File: config.mk
export PLATFORM = asap7
export DESIGN_NAME = nn_param_loader
export DESIGN_NICKNAME = d
export VERILOG_FILES = /design/src/rtl/nn_param_loader.sv
export SDC_FILE = /design/constraint.sdc
export NUM_CORES = 1
export LEC_CHECK = 0
export BUFFER_PORTS_ARGS = -buffer_cell BUFx4_ASAP7_75t_R
export CORE_ASPECT_RATIO = 1.25
export CORE_MARGIN = 0.5
export CORE_UTILIZATION = 55
export CORNER = TC
export CTS_CLUSTER_SIZE = 20
export DETAILED_ROUTE_END_ITERATION = 10
export PLACE_DENSITY_LB_ADDON = 0.25
export SETUP_SLACK_MARGIN = 15.0
export SLEW_MARGIN = 20
export SYNTH_ARGS = -nofsm -noshare
export SYNTH_HDL_FRONTEND = slang
export SYNTH_SLANG_ARGS = --single-unit
File: constraint.sdc
# times in ps, capacitances in fF
create_clock -name clk -period 2320 [get_ports clk]
set_input_delay 696 -clock clk [delete_from_list [all_inputs] [get_ports clk]]
set_output_delay 696 -clock clk [all_outputs]
set_load 1 [all_outputs]
File: src/rtl/nn_param_loader.sv
// Parameter-loading controller: one command channel plus a valid/ready beat stream fill an
// off-line staging register, which is committed atomically into one bank of the live parameters.
module nn_param_loader #(
  parameter int unsigned IN_W      = 2,
  parameter int unsigned NUM_BANKS = 5,
  parameter int unsigned LEN_W     = 16,
  parameter logic [NUM_BANKS*LEN_W-1:0] BANK_LENS = {16'd60, 16'd48, 16'd15, 16'd9, 16'd160},
  // Must equal the sum of BANK_LENS; checked at elaboration.
  parameter int unsigned TOTAL     = 292,
  localparam int unsigned SEL_W    = (NUM_BANKS > 1) ? $clog2(NUM_BANKS) : 1
) (
  input  logic                 clk,
  input  logic                 rst,
  input  logic                 cmd_valid,
  output logic                 cmd_ready,
  input  logic [SEL_W-1:0]     cmd_bank,
  input  logic                 in_valid,
  output logic                 in_ready,
  input  logic [IN_W-1:0]      in_data,
  input  logic                 abort,
  output logic [TOTAL-1:0]     params_out,
  output logic [NUM_BANKS-1:0] bank_valid,
  output logic                 busy,
  output logic                 load_done,
  output logic                 err
);

  function automatic int unsigned len_of(input int unsigned b);
    return 32'(BANK_LENS[b*LEN_W +: LEN_W]);
  endfunction

  function automatic int unsigned off_of(input int unsigned b);
    int unsigned acc;
    acc = 0;
    for (int unsigned i = 0; i < b; i++) begin
      acc += len_of(i);
    end
    return acc;
  endfunction

  function automatic int unsigned max_len();
    int unsigned m;
    m = 0;
    for (int unsigned i = 0; i < NUM_BANKS; i++) begin
      if (len_of(i) > m) m = len_of(i);
    end
    return m;
  endfunction

  function automatic int unsigned beats_of(input int unsigned b);
    return (len_of(b) + IN_W - 1) / IN_W;
  endfunction

  localparam int unsigned MaxLen   = max_len();
  localparam int unsigned MaxBeats = (MaxLen + IN_W - 1) / IN_W;
  // Staging holds whole beats; surplus top bits of the first beat are simply never committed.
  localparam int unsigned StgW     = MaxBeats * IN_W;
  localparam int unsigned CntW     = $clog2(MaxBeats + 1);

  if (off_of(NUM_BANKS) != TOTAL) begin : g_bad_total
    $error("TOTAL does not match the sum of BANK_LENS");
  end

  typedef enum logic [1:0] {StIdle, StLoad, StCommit} state_e;

  state_e               state_q, state_d;
  logic [SEL_W-1:0]     bank_q, bank_d;
  logic [CntW-1:0]      beats_q, beats_d;
  logic [StgW-1:0]      stage_q, stage_d;
  logic [TOTAL-1:0]     params_q, params_d;
  logic [NUM_BANKS-1:0] bank_valid_q, bank_valid_d;
  logic                 load_done_q, load_done_d;
  logic                 err_q, err_d;

  function automatic logic [CntW-1:0] beats_for(input logic [SEL_W-1:0] sel);
    logic [CntW-1:0] n;
    n = '0;
    for (int unsigned b = 0; b < NUM_BANKS; b++) begin
      if (sel == SEL_W'(b)) n = CntW'(beats_of(b));
    end
    return n;
  endfunction

  always_comb begin
    state_d      = state_q;
    bank_d       = bank_q;
    beats_d      = beats_q;
    stage_d      = stage_q;
    bank_valid_d = bank_valid_q;
    load_done_d  = 1'b0;
    err_d        = 1'b0;
    unique case (state_q)
      StIdle: begin
        if (cmd_valid) begin
          if (32'(cmd_bank) >= NUM_BANKS) begin
            err_d = 1'b1;
          end else begin
            bank_d  = cmd_bank;
            beats_d = beats_for(cmd_bank);
            stage_d = '0;
            state_d = StLoad;
          end
        end
      end
      StLoad: begin
        // Abort outranks a beat arriving in the same cycle, including the last one.
        if (abort) begin
          state_d = StIdle;
        end else if (in_valid) begin
          stage_d = StgW'({stage_q, in_data});
          beats_d = beats_q - 1'b1;
          if (beats_q == CntW'(1)) state_d = StCommit;
        end
      end
      StCommit: begin
        bank_valid_d[bank_q] = 1'b1;
        load_done_d          = 1'b1;
        state_d              = StIdle;
      end
      default: state_d = StIdle;
    endcase
  end

  // Each bank slice either takes the staged value on its commit cycle or holds.
  for (genvar b = 0; b < NUM_BANKS; b++) begin : g_bank
    localparam int unsigned Len = len_of(b);
    localparam int unsigned Off = off_of(b);
    if (Len == 0) begin : g_bad_len
      $error("zero-length bank is not allowed");
    end else begin : g_slice
      assign params_d[Off +: Len] = (state_q == StCommit && bank_q == SEL_W'(b)) ?
                                    stage_q[Len-1:0] : params_q[Off +: Len];
    end
  end

  always_ff @(posedge clk or posedge rst) begin
    if (rst) begin
      state_q      <= StIdle;
      bank_q       <= '0;
      beats_q      <= '0;
      stage_q      <= '0;
      params_q     <= '0;
      bank_valid_q <= '0;
      load_done_q  <= 1'b0;
      err_q        <= 1'b0;
    end else begin
      state_q      <= state_d;
      bank_q       <= bank_d;
      beats_q      <= beats_d;
      stage_q      <= stage_d;
      params_q     <= params_d;
      bank_valid_q <= bank_valid_d;
      load_done_q  <= load_done_d;
      err_q        <= err_d;
    end
  end

  assign cmd_ready  = (state_q == StIdle);
  assign in_ready   = (state_q == StLoad);
  assign busy       = (state_q != StIdle);
  assign params_out = params_q;
  assign bank_valid = bank_valid_q;
  assign load_done  = load_done_q;
  assign err        = err_q;

endmodule
==> results_dict.tcl, run 1 <==
set metrics [dict create \
    port_buffers 311 \
    grt_pass1_vias 17300 \
    slew_viol_final 58 \
    path_class "in2reg" \
    wl_per_cell_um 2.15 \
    min_path_type "reg2reg" \
    synth_top_area_cell "DFFASRHQNx1" \
    finalSetupTns_ps 0 \
    dp.cells 2684 \
    min_path_cells 1 \
    via_per_inst 7.03 \
    min_period_ps 1047 \
    wirelength_m2_mm 2.07 \
    place_congestion 0.585 \
    worstPathArrival_ps 1121 \
    layout.cells.non_filler 2721 \
    rsz0062_at_grt "no" \
    fp.dieW_um 21.8 \
    clock_path_buffers 3 \
    crit_path_end_kind "flop" \
    final_hold_viol_count 0 \
    dr.first_iter.drc_count 577 \
    hold_buffers 0 \
    synthTopCellsByArea "DFFASRHQNx1 60%, OA21x2 10%, NAND2x1 8.8%, INVx1 4.7%, OAI22x1 3.6%" \
    synth_top_area_share_pct 60.1 \
    nets 2540 \
    synth-seq-cells 471 \
    drtPass1Iterations 4 \
    synth_commonest_cells "471 x DFFASRHQNx1, 316 x INVx1, 300 x NAND2x1, 295 x OA21x2, 106 x BUFx2" \
    drv_cap 0 \
    num_rows 96 \
    die_h_um 27.0 \
    post-route-period-util_pct 45.1 \
    synth-seq-area-share_pct 60.1 \
    worst_pin_slew_ps 461 \
    drtAntennaViolNets 0 \
    top_level_ports 312 \
    gr-usage-all-layers_pct 11.9 \
    ir_drop_uv 695 \
    synth_area_sq_um 297 \
    slew_headroom_pct -43.9 \
    grt_start_max_net_pins 166 \
    cp_max_fo 94 \
    post_cts_resized 0 \
    area_growth_pct 20.5 \
    wl_mm 5.85 \
    syn_avg_cell_area_sq_um 0.162 \
    vias 19100 \
    initial_core_util_pct 55.2 \
    cts_tree "built" \
    finalSetupViolations 0 \
    postCtsSetupRepairBufs 0 \
    cp-start-kind "input pin" \
    fin_hold_ws_ps 56.8 \
    p_leak_nw 306 \
    clock_latency_ps 96 \
    synthCells 1834 \
    cts.sinks 471 \
    remaining_drc_errors 0 \
    drive_gt1_share_pct 26.9 \
    synth_flop_cell "DFFASRHQNx1" \
    wl_m3_mm 3.01 \
    pwr_density_cell_mw_per_mm2 999 \
    die_area_sq_um 588 \
    clock.fmax_ghz 0.955 \
    cts_made_buffers 27 \
    yosys_warnings 1 \
    grt_first_pass_wirelength_mm 9.29 \
    skew_ps 9.37 \
    clock-root-buffer "BUFx8" \
    synth.most_common_cell "DFFASRHQNx1" \
    outcome "finished with violations" \
    r2r.worst_path.cells 6 \
    path_clk_slew_ps 16 \
    violations "slew limit" \
    synth.distinct_cells 30 \
    h-tree-depth 1 \
    grt_overflow 0 \
    async_reset_ff_share_pct 100 \
    antenna_cells 0 \
    dp_hpwl_mm 3.83 \
    coreArea_sq_um 537 \
    worstPathRequired_ps 2394 \
    m4_length_um 618 \
]
-- routing by layer --
layer  vias up  global-route usage [%]
M6           0                       0
M3        1309                    25.0
M5           2                    2.08
M2       10900                    28.9
M4         203                    2.68
M7           -                       0
M1        6754                       -
-- worst max-delay path, cell delays in order --
cell     delay, ps
BUFx4           20
AND3x1          48
NAND2x2         32
NAND2x2         73
BUFx6f          60
OAI21x1         33
-- placed cells by master (no fill, tap or decap), drive strengths merged --
master     instances
DFFASRHQN        471
XOR2               1
AO32               6
OAI21             91
CKINVDC            1
NOR2               1
OAI22             73
AND5               5
OA211              2
TIEHI            471
BUF              362
AO22               3
INV              319
NAND2            302
OA31               1
AND3               9
OR3                3
AOI22              3
OA21             295
OR4               90
AND2               5
OR2                4
AND4               6
AO21               5
-- final cells by class --
| type | count | area (sq um) |
|---|---|---|
| tie | 471 | 20.6 |
| sequential | 471 | 179 |
| inverter | 319 | 14.1 |
| fill | 2745 | 180 |
| clock inverter | 1 | 0.350 |
| timing repair buffer | 335 | 37.3 |
| clock buffer | 27 | 8.22 |
| multi-input combinational | 905 | 93.0 |
| tap | 192 | 5.60 |
-- sequential cells by signal (all words and copies together), names as in the netlist --
signal / count
params_out: 292
stage_q: 160
beats_q: 7
bank_valid: 5
bank_q: 3
state_q: 2
err: 1
load_done: 1
-- cell families after synthesis --
family	after synthesis	share of synthesized area, %
buffers and inverters	457	8.53
and+or+nand+nor	425	13.1
xor gates and xnor gates	1	0.0540
DFF	471	60.1
other	1	0.0147
AOI/OAI and AO/OA	479	18.1
-- worst paths after layout --
check	start	endpoint	slack [ps]
setup / recovery	cmd_valid	stage_q[9]	1273
min in group asynchronous	rst	params_out[57]	606
hold reg to reg	bank_valid[0]	bank_valid[0]	57
max in group asynchronous	rst	params_out[131]	1385
hold / removal	bank_valid[0]	bank_valid[0]	57
setup reg to reg	state_q[1]	stage_q[9]	1623
-- through the flow --
| step | area (sq um) | total power, mW | worst slack (ps) | util (%) |
|---|---|---|---|---|
| global route | 358 | 0.368 | 1277 | 66.5 |
| floorplan | 317 | 0.193 | 310 | - |
| CTS | 354 | 0.357 | 1290 | 65.9 |
| detailed placement | 345 | 0.205 | 1245 | 64.3 |
| finish | 358 | 0.357 | 1273 | 66.5 |
| global placement | 345 | 0.205 | 1259 | 64.3 |
-- power breakdown --
group / internal (mW) / total, mW / leakage [nW] / switching, mW
clock network: 0.0757 / 0.153 / 13.2 / 0.0776
registers: 0.145 / 0.150 / 66.3 / 0.00474
logic: 0.0209 / 0.0543 / 226 / 0.0331
total: 0.242 / 0.357 / 306 / 0.116
Power figures use the tool's default switching activity.
==> run 2, diff against run 1 <==
Settings changed: CORE_UTILIZATION 55 to 53.
Clock period 2320 ps to 880 ps, I/O delays scaled along.
==> results_dict.tcl, run 2 (synthesized netlist as in run 1, its figures left out) <==
set metrics [dict create \
    cp-start-kind "input pin" \
    remaining_drc_errors 0 \
    largest_register_ffs 292 \
    cts_made_buffers 27 \
    power_frac_comb_pct 15.3 \
    final_hold_viol_count 0 \
    dp.cells 2687 \
    drtAntennaViolNets 0 \
    place_area_sq_um 346 \
    wl_mm 5.81 \
    min_path_type "reg2reg" \
    dr.first_iter.drc_count 477 \
    hold_buffers 0 \
    antenna_cells 0 \
    num_rows 97 \
    crit_path_end_kind "flop" \
    dp_hpwl_mm 3.81 \
    cts_tree "built" \
    clock_power_share_pct 42.9 \
    pwr_density_cell_mw_per_mm2 2630 \
    finalInstanceArea_sq_um 358 \
    outcome "finished clean" \
    finalSetupTns_ps 0 \
    clock-root-buffer "BUFx8" \
    postCtsSetupRepairBufs 0 \
    crit_family "buffers and inverters" \
    clock_latency_ps 97 \
    slew_viol_final 0 \
    grt_start_max_net_pins 183 \
    clock.fmax_ghz 1.67 \
    worst_pin_slew_ps 269 \
    die_h_um 27.5 \
    cts.sinks 471 \
    worstPathRequired_ps 946 \
    via_per_inst 6.99 \
    p_int_mw 0.639 \
    fill_cells 2753 \
    port_buffers 311 \
    h-tree-depth 1 \
    finalSetupViolations 0 \
    vias 19100 \
    pwr-share-seq_pct 41.9 \
    grt_first_pass_wirelength_mm 9.20 \
    slew_headroom_pct 16.0 \
    post-route-period-util_pct 68.2 \
    initial_core_util_pct 53.7 \
    area_growth_pct 20.6 \
    nets 2541 \
    drv_cap 0 \
    worstPathArrival_ps 667 \
    path_class "in2reg" \
    drive_gt1_share_pct 26.9 \
    ir_drop_uv 2100 \
    cpPeakStageDelay_ps 63 \
    cp_max_fo 75 \
    crit_chain "BUFx4, INVx1, OR4x1, BUFx10, BUFx24, BUFx24, OR4x1, OAI21x1" \
    layout.cells.non_filler 2725 \
    final_util_pct 64.7 \
    wl_per_cell_um 2.13 \
    pre_cts_ws_ps 281 \
    p_sw_share_pct 32.2 \
    post_cts_resized 0 \
    die_area_sq_um 609 \
    place_congestion 0.564 \
    skew_ps 9.66 \
    mostFrequentLayoutCells "471 x DFFASRHQNx1, 471 x TIEHIx1, 315 x INVx1, 311 x BUFx4, 300 x NAND2x1" \
    p_switching_mw 0.304 \
    coreArea_sq_um 553 \
    path_buf_inv 5 \
    gr-usage-all-layers_pct 11.4 \
    postLayoutSetupSlackWorst_ps 280 \
    p_leak_nw 307 \
    rsz0062_at_grt "no" \
    drtPass1Iterations 5 \
    clock_path_buffers 3 \
    min_period_ps 600 \
    fp.dieW_um 22.2 \
    path_clk_slew_ps 16 \
    grt_pass1_vias 17300 \
    top_level_ports 312 \
    cp_slowest_cell "OR4x1" \
    grt_overflow 0 \
]
==> run 2: per-stage QoR <==
stage / total power, mW / hold slack (ps)
after global routing: 0.971 / 57.9
final: 0.943 / 56.3
after global placement: 0.539 / 56.2
after detailed placement: 0.541 / 56.2
after CTS: 0.940 / 56.9
after floorplan: 0.508 / 53.7
==> run 2: power by group through the flow <==
| stage | clock (mW) | sequential [mW] | combinational, mW |
|---|---|---|---|
| 6_report | 0.404 | 0.395 | 0.144 |
| 5_1_grt | 0.424 | 0.395 | 0.151 |
| 4_1_cts | 0.408 | 0.395 | 0.138 |
| 3_5_place_dp | 0 | 0.404 | 0.137 |
| 3_3_place_gp | 0 | 0.403 | 0.136 |
| 2_1_floorplan | 0 | 0.401 | 0.106 |
==> run 2: final cells by class <==
cell class	instances	area, sq um	area share (%)
flip-flops and latches	471	179	49.9
multi-input cells	905	93.0	26.0
repair buffers	336	37.4	10.5
tie cells	471	20.6	5.75
inverters	319	14.2	3.95
clock buffers	28	8.30	2.32
well taps	194	5.66	1.58
clock inverters	1	0.321	0.0896
==> run 2: worst paths after layout <==
kind                       slack, ps     startpoint             end  cells past startpoint
setup reg to reg                 289     state_q[1]     stage_q[51]                      7
setup / recovery                 280       in_valid     stage_q[51]                      8
hold / removal                    56  bank_valid[0]   bank_valid[0]                      1
max in group asynchronous        515            rst     stage_q[98]                      3
min in group asynchronous        181            rst  params_out[17]                      2
hold reg to reg                   56  bank_valid[0]   bank_valid[0]                      1
==> run 2: routing by layer <==
metal	routed length, um	vias up	global-route usage [%]
M7	0	-	0
M6	0	0	0
M5	177	0	2.28
M4	632	195	2.62
M3	2960	1246	23.1
M2	2040	10900	28.5
M1	-	6757	-
==> run 3, diff against run 2 <==
Clock period 880 ps to 499 ps, I/O delays scaled along.
==> results_dict.tcl, run 3 (synthesized netlist as in run 1, its figures left out) <==
set metrics [dict create \
    crit_family "buffers and inverters" \
    postLayoutSetupSlackWorst_ps 55.8 \
    mostFrequentLayoutCells "471 x DFFASRHQNx1, 471 x TIEHIx1, 315 x INVx1, 311 x BUFx4, 300 x NAND2x1" \
    path_class "reg2out" \
    cts_made_buffers 27 \
    grt_start_max_net_pins 139 \
    clock_path_buffers 3 \
    gr-usage-all-layers_pct 11.3 \
    crit_chain "INVx2, NAND2x1, INVx2, BUFx4" \
    coreArea_sq_um 553 \
    drtPass1Iterations 4 \
    worst_pin_slew_ps 225 \
    p_int_mw 1.13 \
    pwr-share-seq_pct 41.9 \
    top_level_ports 312 \
    final_hold_viol_count 0 \
    rsz0062_at_grt "no" \
    pwr_density_cell_mw_per_mm2 4660 \
    die_h_um 27.5 \
    cpPeakStageDelay_ps 67 \
    hold_buffers 0 \
    worstPathRequired_ps 349 \
    grt_first_pass_wirelength_mm 9.15 \
    p_leak_nw 304 \
    path_clk_slew_ps 16 \
    vias 19200 \
    cp_max_fo 9 \
    dp.cells 2699 \
    wl_m3_mm 2.98 \
    worstPathArrival_ps 294 \
    largest_register_ffs 292 \
    min_path_type "reg2reg" \
    top_layer "M5" \
    pre_cts_ws_ps 97.8 \
    fin_hold_ws_ps 56.7 \
    cts_tree "built" \
    cts.sinks 471 \
    finalSetupViolations 0 \
    nets 2546 \
    drv_cap 0 \
    clock_latency_ps 96 \
    die_area_sq_um 609 \
    place_congestion 0.565 \
    power_frac_comb_pct 14.9 \
    min_period_ps 443 \
    antenna_cells 0 \
    wl_mm 5.81 \
    multi_input_area_sq_um 93.0 \
    clock-root-buffer "BUFx8" \
    fp.dieW_um 22.2 \
    worst_path_most_repeated_cell "INVx2" \
    clock.fmax_ghz 2.26 \
    finalSetupTns_ps 0 \
    grt_overflow 0 \
    cp-start-kind "flop" \
    layout.cells.non_filler 2730 \
    area_growth_pct 20.0 \
    fill_cells 2728 \
    regArea_sq_um 179 \
    place_area_sq_um 347 \
    port_buffers 311 \
    cp_slowest_cell "DFFASRHQNx1" \
    path_buf_inv 3 \
    finalInstanceArea_sq_um 356 \
    h-tree-depth 1 \
    num_rows 97 \
    power_mw 1.66 \
    drtAntennaViolNets 0 \
    ir_drop_uv 4470 \
    drive_gt1_share_pct 27.1 \
    post_cts_resized 0 \
    skew_ps 9.92 \
    post-route-period-util_pct 88.8 \
    final_util_pct 64.5 \
    dr.first_iter.drc_count 528 \
    grt_pass1_vias 17300 \
    p_sw_share_pct 32.3 \
    outcome "finished clean" \
    p_switching_mw 0.536 \
    crit_path_end_kind "output port" \
    slew_viol_final 0 \
    initial_core_util_pct 53.7 \
    clock_power_share_pct 43.2 \
    via_per_inst 7.03 \
    slew_headroom_pct 29.7 \
    wl_per_cell_um 2.13 \
    wirelength_m2_mm 2.03 \
    remaining_drc_errors 0 \
    dp_hpwl_mm 3.85 \
    m4_length_um 644 \
]
-- run 3: area by class of cell --
type,instances,share of cell area (%)
multi-input cells,905,26.1
tie cells,471,5.78
clock buffers,28,2.36
clock inverters,1,0.0327
inverters,319,3.98
flip-flops and latches,471,50.1
repair buffers,341,10.1
well taps,194,1.59
-- run 3: worst paths after layout --
kind / startpoint / to / slack, ps / depth (start not counted)
max in group asynchronous: rst / stage_q[149] / 243 / 3
max reg2reg: state_q[0] / params_out[282] / 60 / 6
min reg2reg: bank_valid[0] / bank_valid[0] / 57 / 1
min: bank_valid[0] / bank_valid[0] / 57 / 1
max: state_q[0] / in_ready / 56 / 4
min in group asynchronous: rst / params_out[1] / 71 / 2
-- run 3: worst reg2reg max path, stage by stage, from the launching register on --
cell,delay [ps]
DFFASRHQNx1,69
BUFx6f,41
AND5x1,84
BUFx10,30
BUFx24,94
NAND2x1,75
OA21x2,26
-- run 3: what timing repair did --
| item | 4_1_cts | 5_1_grt |
|---|---|---|
| setup buffers | 0 | 1 |
| endpoints found under the setup margin | 0 | 1 |
| endpoints found under the hold margin | 0 | 0 |
-- run 3: power groups by stage --
stage / combinational [mW] / clock (mW) / sequential, mW
after global placement: 0.243 / 0 / 0.711
after detailed placement: 0.245 / 0 / 0.712
final: 0.247 / 0.718 / 0.697
after global routing: 0.260 / 0.754 / 0.697
after floorplan: 0.187 / 0 / 0.708
after CTS: 0.246 / 0.726 / 0.697
-- run 3: layer usage --
metal / track usage [%] / vias to the layer above
M1: - / 6767
M2: 28.0 / 10900
M3: 23.6 / 1312
M4: 2.46 / 198
M5: 2.03 / 0
M6: 0 / 0
M7: 0 / -
